`src/rtl/ad1939_adc_deserializer.sv`:
```
`timescale 1ns/1ps
// AD1939 I2S ADC receiver: oversamples abclk/alrclk/asdata, deserializes slots into a 2-entry Avalon-ST buffer.
// Optional slot-length checking (frame_error port) is enabled by defining AD1939_DESER_FRAME_CHECK_EN.
module ad1939_adc_deserializer #(
  parameter int DATA_WIDTH  = 24,
  parameter int SLOT_BITS   = 32,
  parameter int SYNC_STAGES = 2
) (
  input  logic                  clk,
  input  logic                  reset,
  input  logic                  abclk,
  input  logic                  alrclk,
  input  logic                  asdata,
  output logic [DATA_WIDTH-1:0] avalon_streaming_source_data,
  output logic                  avalon_streaming_source_channel,
  output logic                  avalon_streaming_source_valid,
  input  logic                  avalon_streaming_source_ready,
  output logic                  overflow
`ifdef AD1939_DESER_FRAME_CHECK_EN
  ,
  output logic                  frame_error
`endif
);

  localparam int CW = $clog2(SLOT_BITS + 1);
  localparam logic [CW-1:0] CNT_MAX  = CW'(SLOT_BITS);
  localparam logic [CW-1:0] CNT_LAST = CW'(DATA_WIDTH - 1);

  typedef enum logic [1:0] {IDLE, SHIFT, PAD} state_t;

  logic [SYNC_STAGES-1:0] bclk_sync, lr_sync, sd_sync;
  logic                   bclk_prev, bclk_rise, lr, sd, lr_prev, lr_edge;

  state_t                 state, state_next;
  logic [CW-1:0]          bit_cnt, bit_cnt_next;
  logic [DATA_WIDTH-1:0]  shreg, shreg_next;
  logic                   ch, ch_next, push;

  logic [DATA_WIDTH:0]    mem [2];
  logic                   wr_ptr, rd_ptr, full, pop, do_push, drop;
  logic [1:0]             count;

  always_ff @(posedge clk) begin
    if (reset) begin
      bclk_sync <= '0;
      lr_sync   <= '0;
      sd_sync   <= '0;
      bclk_prev <= 1'b0;
      lr_prev   <= 1'b0;
    end else begin
      bclk_sync <= {bclk_sync[SYNC_STAGES-2:0], abclk};
      lr_sync   <= {lr_sync[SYNC_STAGES-2:0], alrclk};
      sd_sync   <= {sd_sync[SYNC_STAGES-2:0], asdata};
      bclk_prev <= bclk_sync[SYNC_STAGES-1];
      if (bclk_rise) lr_prev <= lr;
    end
  end

  assign bclk_rise = bclk_sync[SYNC_STAGES-1] & ~bclk_prev;
  assign lr        = lr_sync[SYNC_STAGES-1];
  assign sd        = sd_sync[SYNC_STAGES-1];
  assign lr_edge   = bclk_rise & (lr != lr_prev);

  always_ff @(posedge clk) begin
    if (reset) begin
      state   <= IDLE;
      bit_cnt <= '0;
      shreg   <= '0;
      ch      <= 1'b0;
    end else begin
      state   <= state_next;
      bit_cnt <= bit_cnt_next;
      shreg   <= shreg_next;
      ch      <= ch_next;
    end
  end

  // Any LR edge (re)starts a slot; the rise carrying the edge is the I2S delay bit.
  always_comb begin
    state_next   = state;
    bit_cnt_next = bit_cnt;
    shreg_next   = shreg;
    ch_next      = ch;
    push         = 1'b0;
    if (bclk_rise) begin
      if (lr_edge) begin
        state_next   = SHIFT;
        bit_cnt_next = '0;
        shreg_next   = '0;
        ch_next      = lr;
      end else if (state == SHIFT) begin
        shreg_next   = {shreg[DATA_WIDTH-2:0], sd};
        bit_cnt_next = (bit_cnt == CNT_MAX) ? bit_cnt : bit_cnt + 1'b1;
        if (bit_cnt == CNT_LAST) begin
          push       = 1'b1;
          state_next = PAD;
        end
      end
    end
  end

  assign full    = (count == 2'd2);
  assign pop     = avalon_streaming_source_valid & avalon_streaming_source_ready;
  assign do_push = push & (~full | pop);
  assign drop    = push & full & ~pop;

  always_ff @(posedge clk) begin
    if (reset) begin
      mem[0]   <= '0;
      mem[1]   <= '0;
      wr_ptr   <= 1'b0;
      rd_ptr   <= 1'b0;
      count    <= 2'd0;
      overflow <= 1'b0;
    end else begin
      if (do_push) begin
        mem[wr_ptr] <= {shreg_next, ch};
        wr_ptr      <= ~wr_ptr;
      end
      if (pop) rd_ptr <= ~rd_ptr;
      case ({do_push, pop})
        2'b10:   count <= count + 2'd1;
        2'b01:   count <= count - 2'd1;
        default: count <= count;
      endcase
      if (drop) overflow <= 1'b1;
    end
  end

  assign avalon_streaming_source_valid   = (count != 2'd0);
  assign avalon_streaming_source_data    = mem[rd_ptr][DATA_WIDTH:1];
  assign avalon_streaming_source_channel = mem[rd_ptr][0];

`ifdef AD1939_DESER_FRAME_CHECK_EN
  localparam int SW = $clog2(SLOT_BITS + 2);
  logic [SW-1:0] slot_cnt;

  // slot_cnt counts rises since the last edge, including the edge rise itself.
  always_ff @(posedge clk) begin
    if (reset) begin
      slot_cnt    <= '0;
      frame_error <= 1'b0;
    end else begin
      frame_error <= 1'b0;
      if (lr_edge) begin
        frame_error <= (state != IDLE) && (slot_cnt != SW'(SLOT_BITS));
        slot_cnt    <= SW'(1);
      end else if (bclk_rise && slot_cnt != SW'(SLOT_BITS + 1)) begin
        slot_cnt    <= slot_cnt + 1'b1;
      end
    end
  end
`endif

endmodule

```
`config.mk`:
```
export PLATFORM = ihp-sg13g2
export DESIGN_NAME = ad1939_adc_deserializer
export DESIGN_NICKNAME = d
export VERILOG_FILES = /design/src/rtl/ad1939_adc_deserializer.sv
export SDC_FILE = /design/constraint.sdc
export NUM_CORES = 1
export LEC_CHECK = 0
export BUFFER_PORTS_ARGS = -buffer_cell sg13g2_buf_2
export CORE_MARGIN = 25
export CORE_UTILIZATION = 55
export DETAILED_ROUTE_END_ITERATION = 6
export PLACE_DENSITY = 0.82
export SKIP_CTS_REPAIR_TIMING = 1
export SYNTH_ARGS = -nofsm -noshare
export SYNTH_HDL_FRONTEND = slang
export SYNTH_SLANG_ARGS = --single-unit
```
`constraint.sdc`:
```
create_clock -name clk -period 1.4 [get_ports clk]
set_input_delay 0.28 -clock clk [delete_from_list [all_inputs] [get_ports clk]]
set_output_delay 0.28 -clock clk [all_outputs]
set_load 0.1 [all_outputs]
```
==> results of run 1 <==
## power by group
group          total [µW]  switching, µW  internal [µW]
Clock                1600            709            896
Combinational         112           68.6           43.6
Sequential           3760           3.10           3750
Total                5470            780           4690
## state kept, by name, indices dropped and copies added (netlist names), named ones only
signal,flops
mem,50
shreg,24
bit_cnt,6
bclk_sync,2
count,2
lr_sync,2
sd_sync,2
state,2
bclk_prev,1
ch,1
lr_prev,1
overflow,1
rd_ptr,1
wr_ptr,1
## area by class of cell
type                    instances  area, µm²  share of cell area
multi-input cells             255       2963              0.2956
tie cells                      97      704.0             0.07024
clock buffers                  17      391.9             0.03910
clock inverters                15      81.65            0.008146
flip-flops and latches         97       4754              0.4743
inverters                      30      163.3             0.01629
repair buffers                 81      965.3             0.09631
## critical path, cell delays in order, from the launching register on
cell      delay (ps)
dfrbpq_2         210
buf_8             90
buf_4            110
mux2_1           180
buf_8            120
## how the worst max path moves through the flow
stage               cells past startpoint  slack (ps)                          endpoint    startpoint
floorplan                               3         160  avalon_streaming_source_data[10]          flop
global placement                        7         150                         mem[0][5]  bclk_sync[1]
detailed placement                      7          80                        mem[1][12]  bclk_sync[1]
CTS                                     4        -150  avalon_streaming_source_data[20]          flop
global route                            7          -2                         mem[0][8]      count[1]
finish                                  4          80  avalon_streaming_source_data[18]          flop
## cells in the mapped netlist, drive strengths merged
cell    count
nor2       12
and4        1
buf        27
inv        30
or4         3
nor2b       9
xnor2       3
nor3        5
mux2       49
o21ai      53
tiehi       1
xor2        5
a22oi       2
dfrbpq     97
a21o        1
nor4        4
nand2b      3
nand4       3
nand2      35
a21oi      11
and3        1
nand3       3
or2         3
nand3b     49
## metal layers
metal,vias up,global-route usage,part of all wire
Metal1,1739,-,-
Metal4,0,0,0.033
Metal3,68,0.08634,0.38
Metal5,-,0,0
Metal2,1402,0.1740,0.59
## cell families after synthesis
family | synth area share
and+or+nand+nor | 0.1641
DFF | 0.5808
AOI/OAI and AO/OA | 0.07517
buffers and inverters | 0.05611
muxes | 0.1087
xor gates and xnor gates | 0.01419
other | 0.0008871
## metrics by stage
step / hold slack [ps] / instances
2_1_floorplan: 246.4 / 506
3_3_place_gp: 248.1 / 555
3_5_place_dp: 252.0 / 555
4_1_cts: 72.65 / 587
5_1_grt: 47.88 / 592
6_report: 85.55 / 592
==> results.yml, run 1 <==
timing:
  fin_worst_skew_ps: 5.973
  final.min_clock_period_ps: 1324
  maxSlewViolCount: 0
  fanout_violations: 1
  timing_worst_slew_pin_value_ps: 225.3
  finalSetupTns_ps: 0
  setup_violations: 0
  hold_violations: 0
  timing.fmax_ghz: 0.7554
  slew_headroom: 0.9101
  tcrit_tclk_final: 0.9455
  fin_ws_ps: 76.23
placed_design:
  placed_area_um2: 9273
  buffer_ports.inserted: 32
  dp.final_hpwl_um: 10010
  pre_cts_slack_ps: 83.22
  routability_cong: 0.4636
synthesis:
  yosys_warnings: 1
  post_synth_main_area_contributors: "dfrbpq_1 58%, mux2_1 11%, nand3b_1 7.6%"
  syn_area_per_cell_um2: 19.95
  post_synth_instance_area_um2: 8181
  yosysSeqAreaShare: 0.5808
  synth_top_cell_area_share: 0.5808
  syn-instance-count: 410
  synth.distinct_cells: 31
  synth_largest_area_cell: "dfrbpq_1"
  register_bit_count_reported_by_yosys: 97
die:
  area_of_the_core_um2: 14230
  floorplan.die_area_um2: 29570
  well_tap_cell_count: 0
  die_h_um: 172.0
  io-pin-count: 33
  initial_core_util: 0.5749
  fp-row-count: 31
  dieWidth_um: 172.0
layout:
  layout_common_cells: "97 x tiehi, 96 x dfrbpq_1, 53 x o21ai_1, 49 x mux2_1, 49 x nand3b_1"
  fin_nets: 585
  final_design_area_no_fill_um2: 10020
  final_util: 0.7043
  layout.filler_cells: 628
  layout-area-overhead-vs-synth_pct: 22.51
  drive_above_1_share: 0.1334
  antennaDiodeCount: 0
  mostFrequentLayoutCell: "tiehi"
route:
  wl_metal3_um: 4930
  drt-metal2-wl_um: 7625
  post-route-drc-count: 0
  wirelength_um: 12990
  wl_per_cell_um: 21.94
  dr_total_vias: 3209
  antenna_left: 0
  detailedRoute.firstPassIterationCount: 4
  vias_per_cell: 5.421
  iteration_0_drc_markers: 146
  wl_metal4_um: 430
global_routing:
  grt_overflow_total: 0
  antenna_found_initial: 0
  first_global_vias: 3288
  grt_pass1_wl_um: 21000
  grt_use_total: 0.06257
  grt_start_max_net_pins: 17
setup_path:
  rr_worst_depth: 6
  critPathLaunchType: "flop"
  r2r_start: "bclk_sync[1]"
  reg2reg_slack_ps: 110
  required_ps: 1120
  crit_arrival_ps: 1040
  cp_max_fo: 8
  critical_path_class: "reg -> out"
  endpoint_kind: "output pin"
  timing.rr.end: "mem[0][10]"
worst_hold_path:
  hold_start: "abclk"
  worstHoldPathType: "in -> reg"
  worst_hold_path.num_cells: 2
  hold-path-endpoint: "bclk_sync[0]"
clocking:
  cts.clk_slew.worst_paths_ps: 40
  clock_tree_from_tritoncts: "done"
  clock_tree.htree_level_count: 4
  cts_inserted_buffers: 17
  clk-insertion-delay-late_ps: 340
  clock-root-buffer: "buf_4"
  cts_buffer_depth: 2
  clock_sink_count: 97
pwr:
  vdd_ir_drop_max_uv: 6064
  powerDensity_nw_per_um2: 546.0
  p_total_uw: 5472
  cellLeakagePower_uw: 0.3278
job:
  maxCapViolations: 0
run_status:
  failed_checks: "fanout limit"
  outcome: "complete, but fails checks"
Note: power is estimated with default switching activity, not from simulation.
==> run 2, diff against run 1 <==
--- a/config.mk
+++ b/config.mk
@@ -10,5 +10,5 @@
 export CORE_UTILIZATION = 55
 export DETAILED_ROUTE_END_ITERATION = 6
-export PLACE_DENSITY = 0.82
+export PLACE_DENSITY = 0.85
 export SKIP_CTS_REPAIR_TIMING = 1
 export SYNTH_ARGS = -nofsm -noshare
==> constraint.sdc (replaced) <==
create_clock -name clk -period 1.4 [get_ports clk]
set_input_delay 0.14 -clock clk [delete_from_list [all_inputs] [get_ports clk]]
set_output_delay 0.14 -clock clk [all_outputs]
set_load 0.1 [all_outputs]
==> run 2 against run 1 <==
Effect of this change: via count fell by 0.41%; sequential cell count did not move; wire length fell by 1.7%; combinational power rose by 6%; highest routed layer unchanged; register-to-register slack barely moved; the run still ends with fanout limit unresolved; first-iteration DRC count fell by 24%; largest power group unchanged.
==> results.yml, run 2 (same netlist as run 1, synthesis figures left out) <==
run_status:
  outcome: "complete, but fails checks"
  failed_checks: "fanout limit"
route:
  wl_per_cell_um: 21.49
  wl_metal3_um: 4932
  iteration_0_drc_markers: 111
  post-route-drc-count: 0
  wl_metal4_um: 303
  drt-metal2-wl_um: 7532
  antenna_left: 0
  wirelength_um: 12770
  detailedRoute.firstPassIterationCount: 4
  vias_per_cell: 5.380
  dr_total_vias: 3196
pwr:
  combPwrFrac: 0.022
  vdd_ir_drop_max_uv: 13900
  powerDensity_nw_per_um2: 556.0
  net-switching-power_uw: 763.8
  cellLeakagePower_uw: 0.3337
  clock_power_share: 0.291
  power_report.internal_total_uw: 4698
  netSwitchingFraction: 0.1398
  p_total_uw: 5462
  sequentialPowerShare: 0.688
worst_hold_path:
  worstHoldPathType: "in -> reg"
clocking:
  clock_tree_from_tritoncts: "done"
  clock_sink_count: 97
  clock-root-buffer: "buf_4"
  cts.clk_slew.worst_paths_ps: 40
  clk-insertion-delay-late_ps: 340
  clock_tree.htree_level_count: 4
  cts_inserted_buffers: 17
  cts_buffer_depth: 2
placed_design:
  dp.final_hpwl_um: 9807
  routability_cong: 0.4714
  buffer_ports.inserted: 32
timing:
  setup_violations: 0
  hold_violations: 0
  maxSlewViolCount: 0
  fin_worst_skew_ps: 2.780
  fanout_violations: 1
  timing_worst_slew_pin_value_ps: 225.6
  rsz0062_at_grt: "false"
  slew_headroom: 0.9100
  timing.fmax_ghz: 0.7681
  final.min_clock_period_ps: 1302
  tcrit_tclk_final: 0.9300
  finalSetupTns_ps: 0
layout:
  layout-area-overhead-vs-synth_pct: 20.09
  layout.filler_cells: 624
  layout_common_cells: "97 x tiehi, 96 x dfrbpq_1, 53 x o21ai_1, 49 x mux2_1, 49 x nand3b_1"
  reg_top3: "mem (50), shreg (24), bit_cnt (6)"
  largest_reg_flops: 50
  mostFrequentLayoutCell: "tiehi"
  drive_above_1_share: 0.1162
  regMostFlops: "mem"
  fin_nets: 587
  antennaDiodeCount: 0
  seq_area_um2: 4754
  multi_input_comb_area_um2: 2963
die:
  fp-row-count: 31
  initial_core_util: 0.5749
  well_tap_cell_count: 0
  area_of_the_core_um2: 14230
  dieWidth_um: 172.0
  die_h_um: 172.0
  io-pin-count: 33
  floorplan.die_area_um2: 29570
setup_path:
  endpoint_kind: "output pin"
  crit_arrival_ps: 1160
  critical_path_class: "reg -> out"
  required_ps: 1260
  critPathLaunchType: "flop"
  cp_max_fo: 8
job:
  maxCapViolations: 0
global_routing:
  grt_pass1_wl_um: 20790
  grt_use_total: 0.06173
  grt_overflow_total: 0
  first_global_vias: 3259
  grt_start_max_net_pins: 17
  antenna_found_initial: 0
[run 2: worst paths after layout]
| path | from | end | slack [ps] | cells after the start |
|---|---|---|---|---|
| min reg2reg | lr_sync[0] | lr_sync[1] | 260 | 1 |
| max | flop | avalon_streaming_source_data[0] | 100 | 3 |
| min | reset | sd_sync[1] | 100 | 3 |
| max reg2reg | bclk_sync[1] | mem[1][7] | 110 | 6 |
[run 2: metrics by stage]
stage	util	area (µm²)	setup WS, ps	cells	hold WS (ps)
after CTS	0.6819	9703	-77.42	586	-55.65
after global routing	0.6904	9825	0.2435	594	103.5
after floorplan	-	8878	284.2	506	230.1
after detailed placement	0.6486	9230	98.38	554	254.9
after global placement	0.6486	9230	173.8	554	247.3
final	0.6904	9825	98.04	594	103.2
[run 2: routing by layer]
metal,global-route usage,part of all wire
Metal5,0,0
Metal4,0,0.024
Metal3,0.08550,0.39
Metal2,0.1713,0.59
[run 2: cell type report]
class / instances / area share
clock buffers: 17 / 0.03989
clock inverters: 15 / 0.008310
inverters: 30 / 0.01662
multi-input cells: 255 / 0.3016
flip-flops and latches: 97 / 0.4838
tie cells: 97 / 0.07165
repair buffers: 83 / 0.07812
[run 2: worst max-delay path: stages (launching register included)]
cell and delay, ps:
dfrbpq_2 270, buf_4 170, mux2_1 180, buf_2 200
[run 2: power groups by stage]
| stage | clock network, µW | registers [µW] | logic, µW |
|---|---|---|---|
| 3_3_place_gp | 0 | 3800 | 101 |
| 2_1_floorplan | 0 | 3800 | 80.5 |
| 5_1_grt | 1730 | 3750 | 133 |
| 4_1_cts | 1610 | 3760 | 103 |
| 3_5_place_dp | 0 | 3800 | 102 |
| 6_report | 1590 | 3760 | 119 |
==> run 3, diff against run 2 <==
CORE_UTILIZATION = 53   (was 55)
clock period = 1 ns   (was 1.4 ns; I/O delays follow)
==> run 3 against run 2 <==
Effect of this change: the flow finishes with violations (fanout limit, setup timing); first-iteration DRC count increased to 3.0 times the previous value; power increased by 42%; critical path type is now reg -> reg; largest power group unchanged; register-to-register slack worse by 360 ps; cell area is 21% higher; worst hold slack better by 14 ps; sequential power grew 40%; final cell count up 8.6%; via count is 21% higher; wire length is 44% higher; non-clock buffer count rose by 51; utilization up 10 points; sequential cell count stayed put.
==> results.yml, run 3 (same netlist as run 1, synthesis figures left out) <==
timing:
  maxSlewViolCount: 0
  setup_violations: 107
  slew_headroom: 0.9145
  fanout_violations: 1
  fin_worst_skew_ps: 8.748
  timing_worst_slew_pin_value_ps: 214.4
  tcrit_tclk_final: 1.246
  fin_ws_ps: -246.0
  rsz0062_at_grt: "true"
  hold_violations: 0
  timing.fmax_ghz: 0.8026
  final.min_clock_period_ps: 1246
pwr:
  cellLeakagePower_uw: 0.3260
  powerDensity_nw_per_um2: 655.5
  p_total_uw: 7779
  vdd_ir_drop_max_uv: 8410
layout:
  largest_reg_flops: 50
  antennaDiodeCount: 0
  fin_nets: 638
  regMostFlops: "mem"
  drive_above_1_share: 0.2806
  reg_top3: "mem (50), shreg (24), bit_cnt (6)"
  layout.filler_cells: 460
  mostFrequentLayoutCell: "tiehi"
  layout_common_cells: "97 x tiehi, 95 x dfrbpq_1, 53 x o21ai_1, 51 x buf_1, 49 x nand3b_1"
  layout-area-overhead-vs-synth_pct: 45.04
global_routing:
  grt_use_total: 0.06899
  antenna_found_initial: 0
  grt_start_max_net_pins: 17
  grt_overflow_total: 0
  grt_pass1_wl_um: 24310
  first_global_vias: 3578
setup_path:
  endpoint_kind: "flop"
  critPathLaunchType: "flop"
  critical_path_class: "reg -> reg"
  timing.critical_path.slowest_stage_cell: "or4_1"
  cp_max_fo: 7
  required_ps: 1200
  cpPeakStageDelay_ps: 250
  worstPathCellList: "xnor2_1 > o21ai_1 > or4_1 > buf_4 > or2_1 > a21oi_1"
  crit_arrival_ps: 1440
  cp.buffers_inverters: 1
  critical_path.top_delay_family: "simple AND/OR/NAND/NOR gates"
die:
  area_of_the_core_um2: 14920
  floorplan.die_area_um2: 30360
  dieWidth_um: 174.2
  fp-row-count: 32
  io-pin-count: 33
  die_h_um: 174.2
  initial_core_util: 0.5483
  well_tap_cell_count: 0
clocking:
  clk-insertion-delay-late_ps: 340
  clock_tree.htree_level_count: 4
  clock_sink_count: 97
  clock-root-buffer: "buf_4"
  cts_inserted_buffers: 17
  clock_tree_from_tritoncts: "done"
  cts_buffer_depth: 2
  cts.clk_slew.worst_paths_ps: 40
route:
  wirelength_um: 18400
  antenna_left: 0
  dr_total_vias: 3852
  iteration_0_drc_markers: 337
  detailedRoute.firstPassIterationCount: 4
  wl_per_cell_um: 28.53
  vias_per_cell: 5.972
  post-route-drc-count: 0
job:
  maxCapViolations: 0
placed_design:
  routability_cong: 0.4663
  pre_cts_slack_ps: -183.5
  dp.final_hpwl_um: 11410
  buffer_ports.inserted: 32
run_status:
  outcome: "complete, but fails checks"
  failed_checks: "fanout limit, setup timing"
worst_hold_path:
  worstHoldPathType: "in -> reg"
## run 3: cell count changes in the layout (fill, tap and decap cells not counted), moves of 4 or more
cell | previous run | this run
nand2_1 | 35 | 9
nand2_2 | 0 | 26
buf_8 | 16 | 40
inv_1 | 45 | 31
buf_2 | 41 | 23
a21oi_1 | 11 | 7
mux2_2 | 0 | 25
inv_2 | 0 | 14
mux2_1 | 49 | 24
buf_1 | 31 | 51
a21oi_2 | 0 | 4
buf_16 | 0 | 29
## run 3: metrics by stage
stage               instance area (µm²)  utilization  hold slack, ps  TNS (ps)  cells
floorplan                          9136            -           190.1     -4873    506
global placement                  10600       0.7102           248.3     -4155    586
detailed placement                10600       0.7102           252.7     -7280    586
CTS                               11070       0.7420          -102.7    -14680    618
global route                      11870       0.7952           117.0    -21480    645
finish                            11870       0.7952           117.2    -13360    645
## run 3: area by class of cell
class | instances | area, µm² | share of cell area
Timing Repair Buffer | 134 | 2567 | 0.2164
Tie cell | 97 | 704.0 | 0.05933
Clock buffer | 17 | 391.9 | 0.03303
Multi-Input combinational cell | 255 | 3177 | 0.2677
Inverter | 30 | 188.7 | 0.01590
Clock inverter | 15 | 81.65 | 0.006881
Sequential cell | 97 | 4756 | 0.4008
## run 3: worst min-delay path: stages
cell and delay [ps]:
buf_2 100, buf_1 170, a21oi_2 50
## run 3: report_power, final
| part | internal [µW] | switching, µW |
|---|---|---|
| clock network | 1250 | 1050 |
| logic | 87.4 | 128 |
| registers | 5250 | 3.23 |
| total | 6590 | 1180 |
## run 3: worst paths after layout
| path | depth (start not counted) | slack, ps | to | start |
|---|---|---|---|---|
| max | 6 | -250 | mem[0][0] | lr_sync[1] |
| min | 3 | 120 | mem[1][0] | reset |
| max reg2reg | 6 | -250 | mem[0][0] | lr_sync[1] |
| min reg2reg | 1 | 260 | sd_sync[1] | sd_sync[0] |
## run 3: metal layers
layer / track usage / wire length, µm / vias to the layer above
Metal1: - / - / 1855
Metal2: 0.1933 / 10050 / 1778
Metal3: 0.09374 / 6728 / 217
Metal4: 0.0002900 / 1616 / 2
Metal5: 0 / 7 / -
